--- src/rtl/arith_pkg.sv ---
// Shared arithmetic definitions: default operand width, divider state encoding
// and the iteration-counter sizing helper.
package arith_pkg;

  localparam int WIDTH_DEF = 11;

  typedef enum logic [1:0] {
    ST_IDLE = 2'd0,
    ST_CALC = 2'd1,
    ST_FIX  = 2'd2,
    ST_DONE = 2'd3
  } div_state_e;

  // Counter must index 0 .. 2*w-1.
  function automatic int cnt_width(input int w);
    return (2 * w > 1) ? $clog2(2 * w) : 1;
  endfunction

endpackage

--- src/rtl/serial_div_step.sv ---
// One combinational restoring-division step: shift the next dividend bit into
// the partial remainder and subtract the divisor when it fits.
module serial_div_step
  import arith_pkg::*;
#(
  parameter int width = WIDTH_DEF
) (
  input  logic [width:0]   rem_i,
  input  logic             dvd_bit_i,
  input  logic [width-1:0] dsr_i,
  output logic [width:0]   rem_o,
  output logic             q_bit_o
);

  logic [width+1:0] shifted;
  logic [width+1:0] dsr_ext;

  assign shifted = {rem_i, dvd_bit_i};
  assign dsr_ext = (width + 2)'(dsr_i);

  always_comb begin
    q_bit_o = (shifted >= dsr_ext);
    rem_o   = q_bit_o ? (width + 1)'(shifted - dsr_ext) : (width + 1)'(shifted);
  end

endmodule

--- src/rtl/signed_serial_divider_11.sv ---
// Signed 2W/W serial divider: magnitude restoring loop over 2W cycles, then a
// single fix-up cycle applying signs, saturation and divide-by-zero handling.
module signed_serial_divider_11
  import arith_pkg::*;
#(
  parameter int width = WIDTH_DEF
) (
  input  logic               clk,
  input  logic               rst_n,
  input  logic               en,
  input  logic [2*width-1:0] A,
  input  logic [width-1:0]   B,
  output logic               valid,
  output logic [width-1:0]   Q,
  output logic [width-1:0]   R,
  output logic               dbz,
  output logic               ovf
);

  localparam int DW    = 2 * width;
  localparam int CNT_W = cnt_width(width);

  localparam logic [CNT_W-1:0] LAST_ITER = CNT_W'(DW - 1);
  localparam logic [DW-1:0]    POS_LIM   = DW'((1 << (width - 1)) - 1);
  localparam logic [DW-1:0]    NEG_LIM   = DW'(1 << (width - 1));
  localparam logic [width-1:0] Q_SAT_POS = {1'b0, {(width - 1){1'b1}}};
  localparam logic [width-1:0] Q_SAT_NEG = {1'b1, {(width - 1){1'b0}}};

  div_state_e       state_q, state_d;
  logic [CNT_W-1:0] cnt_q, cnt_d;
  logic [DW-1:0]    dvd_q, dvd_d;
  logic [width-1:0] bmag_q, bmag_d;
  logic [width:0]   rem_q, rem_d;
  logic             sq_q, sq_d;
  logic             sr_q, sr_d;
  logic             valid_q, valid_d;
  logic [width-1:0] q_q, q_d;
  logic [width-1:0] r_q, r_d;
  logic             dbz_q, dbz_d;
  logic             ovf_q, ovf_d;

  logic [DW-1:0]    a_mag;
  logic [width-1:0] b_mag;
  logic [width:0]   step_rem;
  logic             step_qbit;
  logic [width-1:0] q_mag_lo;
  logic [width-1:0] rem_lo;

  // The most negative dividend negates to itself, which is its correct unsigned magnitude.
  assign a_mag    = A[DW-1] ? -A : A;
  assign b_mag    = B[width-1] ? -B : B;
  assign q_mag_lo = dvd_q[width-1:0];
  assign rem_lo   = rem_q[width-1:0];

  serial_div_step #(.width(width)) u_step (
    .rem_i     (rem_q),
    .dvd_bit_i (dvd_q[DW-1]),
    .dsr_i     (bmag_q),
    .rem_o     (step_rem),
    .q_bit_o   (step_qbit)
  );

  always_comb begin
    // NOTE: every _d takes its held value first, so no path through the case infers a latch.
    state_d = state_q;
    cnt_d   = cnt_q;
    dvd_d   = dvd_q;
    bmag_d  = bmag_q;
    rem_d   = rem_q;
    sq_d    = sq_q;
    sr_d    = sr_q;
    valid_d = valid_q;
    q_d     = q_q;
    r_d     = r_q;
    dbz_d   = dbz_q;
    ovf_d   = ovf_q;

    unique case (state_q)
      ST_IDLE, ST_DONE: begin
        if (en) begin
          state_d = ST_CALC;
          cnt_d   = '0;
          dvd_d   = a_mag;
          bmag_d  = b_mag;
          rem_d   = '0;
          sq_d    = A[DW-1] ^ B[width-1];
          sr_d    = A[DW-1];
          valid_d = 1'b0;
        end
      end
      ST_CALC: begin
        // Quotient bits shift in from the bottom as dividend bits leave the top.
        rem_d = step_rem;
        dvd_d = {dvd_q[DW-2:0], step_qbit};
        if (cnt_q == LAST_ITER) begin
          state_d = ST_FIX;
          cnt_d   = '0;
        end else begin
          cnt_d = cnt_q + CNT_W'(1);
        end
      end
      ST_FIX: begin
        state_d = ST_DONE;
        valid_d = 1'b1;
        if (bmag_q == '0) begin
          dbz_d = 1'b1;
          ovf_d = 1'b0;
          q_d   = '0;
          r_d   = '0;
        end else begin
          dbz_d = 1'b0;
          r_d   = sr_q ? -rem_lo : rem_lo;
          if (!sq_q && (dvd_q > POS_LIM)) begin
            ovf_d = 1'b1;
            q_d   = Q_SAT_POS;
          end else if (sq_q && (dvd_q > NEG_LIM)) begin
            ovf_d = 1'b1;
            q_d   = Q_SAT_NEG;
          end else begin
            ovf_d = 1'b0;
            q_d   = sq_q ? -q_mag_lo : q_mag_lo;
          end
        end
      end
      default: state_d = ST_IDLE;
    endcase
  end

  // NOTE: state updates use non-blocking assignments so every flop samples pre-edge values.
  always_ff @(posedge clk or negedge rst_n) begin
    if (!rst_n) begin
      state_q <= ST_IDLE;
      cnt_q   <= '0;
      dvd_q   <= '0;
      bmag_q  <= '0;
      rem_q   <= '0;
      sq_q    <= 1'b0;
      sr_q    <= 1'b0;
      valid_q <= 1'b0;
      q_q     <= '0;
      r_q     <= '0;
      dbz_q   <= 1'b0;
      ovf_q   <= 1'b0;
    end else begin
      state_q <= state_d;
      cnt_q   <= cnt_d;
      dvd_q   <= dvd_d;
      bmag_q  <= bmag_d;
      rem_q   <= rem_d;
      sq_q    <= sq_d;
      sr_q    <= sr_d;
      valid_q <= valid_d;
      q_q     <= q_d;
      r_q     <= r_d;
      dbz_q   <= dbz_d;
      ovf_q   <= ovf_d;
    end
  end

  assign valid = valid_q;
  assign Q     = q_q;
  assign R     = r_q;
  assign dbz   = dbz_q;
  assign ovf   = ovf_q;

endmodule

--- config.mk ---
export PLATFORM = ihp-sg13g2
export DESIGN_NAME = signed_serial_divider_11
export DESIGN_NICKNAME = d
export VERILOG_FILES = /design/src/rtl/arith_pkg.sv /design/src/rtl/serial_div_step.sv /design/src/rtl/signed_serial_divider_11.sv
export SDC_FILE = /design/constraint.sdc
export NUM_CORES = 1
export LEC_CHECK = 0
export ABC_AREA = 1
export BUFFER_PORTS_ARGS = -buffer_cell sg13g2_buf_2
export CORE_ASPECT_RATIO = 0.6
export CORE_MARGIN = 25
export CORE_UTILIZATION = 52
export DETAILED_ROUTE_END_ITERATION = 8
export PLACE_DENSITY = 0.84
export SLEW_MARGIN = 10
export SYNTH_ARGS = -nofsm -noshare
export SYNTH_HDL_FRONTEND = slang
export SYNTH_HIERARCHICAL = 1
export SYNTH_SLANG_ARGS = --single-unit
--- constraint.sdc ---
create_clock -name clk -period 1.7 [get_ports clk]
set_input_delay 0.085 -clock clk [delete_from_list [all_inputs] [get_ports clk]]
set_output_delay 0.085 -clock clk [all_outputs]
set_load 0.005 [all_outputs]
==> results.yml, run 1 <==
critical_path:
  end_kind: "flip-flop"
  reg2reg_from: "rem_q[1]"
  ff2ff_path_depth: 17
  path_cells: "xnor2_1, nand2_1, nand2_2, nand2_2, nand3_1, nand3_1, nand2_2, nand3_1, nand2_2, nand3_1, nand4_1, buf_4, buf_8, nand2_2, o21ai_1, nand2_1, o21ai_1"
  cpMostUsedCell: "nand2_2"
  cp-startpoint: "rem_q[1]"
  crit_path_start_kind: "flip-flop"
  r2r-end: "rem_q[6]"
  crit_arrival_ns: 1.93
  critPathKind: "reg -> reg"
  worstPathRequired_ns: 1.86
  slowest_stage: "dfrbpq_1"
  slowest_delay_ns: 0.24
  worstSetupEndpoint: "rem_q[6]"
  cp_max_fo: 7
  reg2reg_slack_ns: -0.07
place:
  portBuffers: 60
  gp_congestion: 0.512
  dp_cells: 772
  dpl.hpwl_um: 15300
  dp_slack_ns: -0.0451
global_routing:
  groute.usage.overall: 0.0750
  grt_pass1_wl_um: 29900
  grt_antenna_before_repair: 0
  grt_max_degree: 17
  globalRouteOverflowTotal: 0
  first_global_vias: 4790
yosys:
  synth_largest_area_cell: "dfrbpq_1"
  syn_nets: 713
  ys_seq_area_frac: 0.425
  synth.area.top_cells: "dfrbpq_1, o21ai_1, nand2_1"
  synth_warnings: 4
  synth.distinct_cells: 33
  ys.flop_type: "dfrbpq_1"
  synthCells: 677
  yosys_register_bits: 79
  yosysTopAreaCellShare: 0.425
  synth_most_common_cell: "o21ai_1"
  syn_area_um2: 9120
  synth_area_per_cell_um2: 13.5
  synthTopCellsByCount: "o21ai_1, nand2_1, inv_1"
floorplanning:
  tap_cells: 0
  core_area_um2: 16700
  fp.dieH_um: 153
  pin_count: 61
  die_w_um: 221
  row_count: 26
  dieArea_um2: 33700
  initial_core_util: 0.544
finish:
  stdcell_count: 805
  seq_area_um2: 3880
  drive_gt1_frac: 0.149
  antennaDiodeCount: 0
  final_nets: 842
  area_growth_pct: 17.3
  fillers: 870
  multi_input_area_um2: 4270
power_and_ir_drop:
  power.leakage_uw: 0.445
  powerDensity_nw_per_um2: 874
  finalPower_uw: 9340
  max-vdd-ir-drop_v: 0.0132
clock_network:
  insertion_delay_ns: 0.29
  clkSinkCount: 79
  cts_hold_buf: 0
  numCtsBuffers: 17
  clockBufferDepth: 2
  cts_tree: "built"
  clk_pin_slew_ns: 0.03
  htreeDepth: 4
  clockRootBuffer: "buf_8"
timing:
  slew_viol_final: 0
  tns_ns: -0.299
  drv_fanout: 1
  fin_hold_ws_ns: 0.0170
  max-slew-margin-rel: 0.849
  setup_slack_ns: -0.0667
  fin_crit_sh: 1.04
  timing.fmax_mhz: 566
  finalSetupViolCount: 9
  hold_viol_final: 0
  fin_worst_skew_ns: 0.00563
  rsz0062_at_grt: "true"
  min_period_ns: 1.77
  max_slew.worst_pin.slew_ns: 0.379
routing:
  routed_wl_um: 19100
  vias_per_cell: 6.05
  final_antenna_net_count: 0
  drc_errors: 0
  wire_per_inst_um: 23.7
  dr.first_iter.drc_count: 475
  first_pass_iters: 4
  num_vias: 4867
worst_hold_path:
  hp-class: "in -> reg"
run_status:
  status: "complete, but fails checks"
  violations: "max-fanout violations, negative setup slack"
job:
  max_cap_violations: 0
how the worst min path moves through the flow:
stage                   from          to  slack [ns]  depth (start not counted)
detailed placement  cnt_q[4]    cnt_q[4]        0.28                          2
CTS                     B[9]   bmag_q[9]       0.007                          3
finish                  B[9]   bmag_q[9]        0.02                          3
floorplan              rst_n        Q[0]        0.18                          0
global placement    cnt_q[4]    cnt_q[4]        0.28                          2
global route            B[9]  bmag_q[10]        0.02                          3
sequential cells by signal, summed over array words and instances (netlist names):
| signal | count |
|---|---|
| sr_q | 1 |
| Q | 11 |
| cnt_q | 5 |
| rem_q | 12 |
| state_q | 2 |
| sq_q | 1 |
| bmag_q | 11 |
| dvd_q | 22 |
| dbz | 1 |
| R | 11 |
| ovf | 1 |
| valid | 1 |
through the flow:
step | utilization | cell area (um^2)
final | 0.638 | 10700
after global routing | 0.638 | 10700
after CTS | 0.631 | 10600
after detailed placement | 0.583 | 9770
after global placement | 0.583 | 9770
after floorplan | - | 9120
critical path: cells and delay by family, from the launching register on:
kind	cells	cell delay, ns
AOI/OAI and AO/OA	2	0.09
xor gates and xnor gates	1	0.16
buffers and inverters	2	0.23
DFF	1	0.24
and+or+nand+nor	12	0.93
cell families after synthesis:
logic type / after synthesis / synth area share
flops: 79 / 0.425
simple gates: 242 / 0.221
xor+xnor: 44 / 0.0701
buf+inv: 138 / 0.107
compound gates: 174 / 0.178
where the power goes:
group | total (uW) | internal (uW) | switching, uW
clock | 1980 | 1410 | 577
combinational | 3360 | 1310 | 2050
sequential | 4000 | 3620 | 378
final cells by class:
cell class | count | share of cell area
multi-input cells | 460 | 0.400
flip-flops and latches | 79 | 0.363
repair buffers | 137 | 0.108
clock buffers | 17 | 0.0701
inverters | 111 | 0.0587
clock inverters | 1 | 0.000509
layer usage:
metal,up-vias,part of all wire,routed length (um),global-route usage
Metal1,2502,-,-,-
Metal3,155,0.49,9370,0.135
Metal5,-,0.000052,1,0
Metal4,2,0.039,743,0
Metal2,2208,0.47,9000,0.168
what timing repair did:
action,4_1_cts,5_1_grt
pin swaps,2,8
setup endpoints to repair,12,21
resized for setup,1,10
setup buffers,5,10
cells in the final DEF, fill, tap and decap left out, types with 6 or more instances in the layout:
cell type  netlist  layout
xnor2_1         37      37
nand3_1         18      18
nand4_1         11      11
inv_1          105     105
nand2_1        116     115
buf_1           17      70
o21ai_1        120     120
a21oi_1         42      42
dfrbpq_1        79      76
nor2_1          44      44
a22oi_1          6       6
buf_16           1      16
nor3_1           6       6
nand2_2         11      12
xor2_1           7       7
buf_2            2      63
nor2_2           7       7
nand2b_1         8       8
(Power assumes the default switching activity.)
==> run 2: changes to the inputs <==
--- a/config.mk
+++ b/config.mk
@@ -5,13 +5,14 @@
 export SDC_FILE = /design/constraint.sdc
 export NUM_CORES = 1
 export LEC_CHECK = 0
-export ABC_AREA = 1
 export BUFFER_PORTS_ARGS = -buffer_cell sg13g2_buf_2
+export CELL_PAD_IN_SITES_DETAIL_PLACEMENT = 1
+export CELL_PAD_IN_SITES_GLOBAL_PLACEMENT = 2
 export CORE_ASPECT_RATIO = 0.6
 export CORE_MARGIN = 25
-export CORE_UTILIZATION = 52
+export CORE_UTILIZATION = 39
 export DETAILED_ROUTE_END_ITERATION = 8
-export PLACE_DENSITY = 0.84
+export PLACE_DENSITY = 0.94
 export SLEW_MARGIN = 10
 export SYNTH_ARGS = -nofsm -noshare
 export SYNTH_HDL_FRONTEND = slang
==> run 2 against run 1 <==
  * Wire length rose by 47%
  * Synthesized cell count is 6.8% higher
  * Combinational power is 46% higher
  * The flow still finishes with violations (max-fanout violations, negative setup slack)
  * Core utilization shrank 15 points
  * Sequential power is 2% higher
  * Clock power up 9%
  * Hold slack is essentially flat
  * Clock skew rose by 0.0089 ns
  * Critical endpoint is now rem_q[2]
  * Highest routed layer is now Metal4
  * Register-to-register slack got worse by 0.15 ns
  * Setup slack got worse by 0.15 ns
  * Maximum frequency is 7.8% lower
  * Cell count is 13% higher
==> results.yml, run 2 <==
yosys:
  synth_warnings: 4
  synth_area_per_cell_um2: 14.1
  syn_nets: 759
  yosysTopAreaCellShare: 0.381
  synth_compound_area_frac: 0.193
  synthCells: 723
  ys_seq_area_frac: 0.381
  synth_largest_area_cell: "dfrbpq_1"
  syn_area_um2: 10200
  synthXorXnorAreaFrac: 0.0657
  synth_most_common_cell: "o21ai_1"
  yosys.area_share.simple: 0.271
  synth.distinct_cells: 39
  synthMuxAreaShare: 0.0196
  yosys_register_bits: 79
  ys.flop_type: "dfrbpq_1"
  synthTopCellsByCount: "o21ai_1, dfrbpq_1, nand2_1"
  synth.area.top_cells: "dfrbpq_1, o21ai_1, nand3_1"
  synth_comb_area_leader: "simple AND/OR/NAND/NOR gates"
timing:
  fin_worst_skew_ns: 0.0146
  fin_hold_ws_ns: 0.0168
  rsz0062_at_grt: "true"
  fin_crit_sh: 1.13
  setup_slack_ns: -0.215
  min_period_ns: 1.92
  max_slew.worst_pin.slew_ns: 0.512
  max-slew-margin-rel: 0.796
  hold_viol_final: 0
  slew_viol_final: 0
  drv_fanout: 1
  timing.fmax_mhz: 522
  finalSetupViolCount: 13
  tns_ns: -2.10
power_and_ir_drop:
  max-vdd-ir-drop_v: 0.00898
  power.leakage_uw: 0.774
  powerDensity_nw_per_um2: 903
run_status:
  violations: "max-fanout violations, negative setup slack"
  status: "complete, but fails checks"
critical_path:
  worstPathRequired_ns: 1.88
  critPathKind: "reg -> reg"
  ff2ff_path_depth: 12
  end_kind: "flip-flop"
  crit_arrival_ns: 2.09
  cp_max_fo: 4
  crit_path_start_kind: "flip-flop"
floorplanning:
  dieArea_um2: 45200
  initial_core_util: 0.404
  core_area_um2: 25100
  pin_count: 61
  tap_cells: 0
  fp.dieH_um: 175
  die_w_um: 258
  row_count: 32
clock_network:
  clkSinkCount: 79
  insertion_delay_ns: 0.30
  clockRootBuffer: "buf_8"
  clockBufferDepth: 2
  htreeDepth: 4
  numCtsBuffers: 17
  cts_tree: "built"
  clk_pin_slew_ns: 0.03
routing:
  drt-metal2-wl_um: 13800
  wl_metal3_um: 13600
  first_pass_iters: 4
  num_vias: 6060
  dr.first_iter.drc_count: 441
  wire_per_inst_um: 30.9
  final_antenna_net_count: 0
  drc_errors: 0
  dr_wl_metal4_um: 693
  routed_wl_um: 28100
  vias_per_cell: 6.67
global_routing:
  grt_max_degree: 17
  groute.usage.overall: 0.0821
  globalRouteOverflowTotal: 0
  grt_antenna_before_repair: 0
  grt_pass1_wl_um: 43500
  first_global_vias: 6346
worst_hold_path:
  hp-class: "in -> async"
place:
  dpl.hpwl_um: 22500
  place_area_um2: 11200
  dp_cells: 857
  portBuffers: 60
  gp_congestion: 0.504
finish:
  final_common_cell: "buf_1"
  top_register: "dvd_q"
  top_regs: "dvd_q x22, rem_q x12"
  largest_reg_flops: 22
  final_nets: 931
  area_growth_pct: 21.4
  fillers: 1820
  antennaDiodeCount: 0
  layout_common_cells: "buf_1, o21ai_1, dfrbpq_1"
  seq_area_um2: 3870
  stdcell_count: 908
  finalInstanceArea_um2: 12300
  final_util: 0.491
  multi_input_area_um2: 5670
  drive_gt1_frac: 0.133
job:
  max_cap_violations: 0
-- run 2: cell count changes in the layout (fill, tap and decap cells not counted), sizes merged, moves of 12 or more --
cell / before / now
a22oi: 6 / 31
o21ai: 120 / 93
nand3: 18 / 51
nor4: 4 / 19
xor2: 7 / 24
a21o: 1 / 19
xnor2: 37 / 22
a221oi: 1 / 13
inv: 112 / 46
nand2: 127 / 63
buf: 154 / 231
nor3: 8 / 30
-- run 2: cell type report --
cell class / instances / area share
sequential: 79 / 0.314
multi-input combinational: 548 / 0.460
timing repair buffer: 204 / 0.137
clock inverter: 1 / 0.000441
inverter: 45 / 0.0203
clock buffer: 31 / 0.0690
-- run 2: metal layers --
metal / track usage / share of wire / up-vias
Metal2: 0.188 / 0.49 / 2930
Metal4: 0.00114 / 0.025 / 0
Metal3: 0.144 / 0.48 / 158
Metal1: - / - / 2972
Metal5: 0 / 0 / -
-- run 2: metrics by stage --
step / total power [uW] / setup slack (ns)
finish: 11100 / -0.215
global route: 11800 / -0.369
CTS: 10900 / -0.162
detailed placement: 8590 / -0.234
global placement: 8310 / -0.175
floorplan: 6940 / -0.0250
-- run 2: final timing paths --
path,start,end,slack [ns]
max in group asynchronous,rst_n,rem_q[2],1.04
worst max register to register,bmag_q[0],rem_q[2],-0.22
worst min-delay path,rst_n,cnt_q[2],0.02
min in group clk,B[3],bmag_q[3],0.03
worst min register to register,R[3],R[3],0.28
worst max-delay path,bmag_q[0],rem_q[2],-0.22
-- run 2: critical path: stages, from the launching register on --
cell	delay, ns
dfrbpq_1	0.18
nor2b_2	0.13
a221oi_1	0.12
or4_2	0.25
a21oi_2	0.10
a221oi_1	0.09
nor4_2	0.21
or2_1	0.16
buf_2	0.10
a21oi_2	0.03
or4_1	0.21
a22oi_1	0.14
inv_1	0.06
-- run 2: cell families (layout without fill, tap and decap cells) --
logic type | count (synthesis) | in the layout
AO/OA/AOI/OAI | 193 | 193
XOR/XNOR | 46 | 46
buffers and inverters | 96 | 281
flip-flops | 79 | 79
multiplexers | 11 | 11
AND/OR/NAND/NOR | 298 | 298
-- run 2: where the power goes --
group | total (uW) | switching (uW) | internal (uW)
clock | 2160 | 657 | 1500
combinational | 4890 | 2820 | 2070
sequential | 4090 | 478 | 3610
-- run 2: what timing repair did --
action                                 CTS  global route
setup endpoints to repair               12            13
gates resized for setup                 11            10
endpoints found under the hold margin    4             0
setup buffers                           12             8
hold buffers                             4             0
pin swaps                               13            17
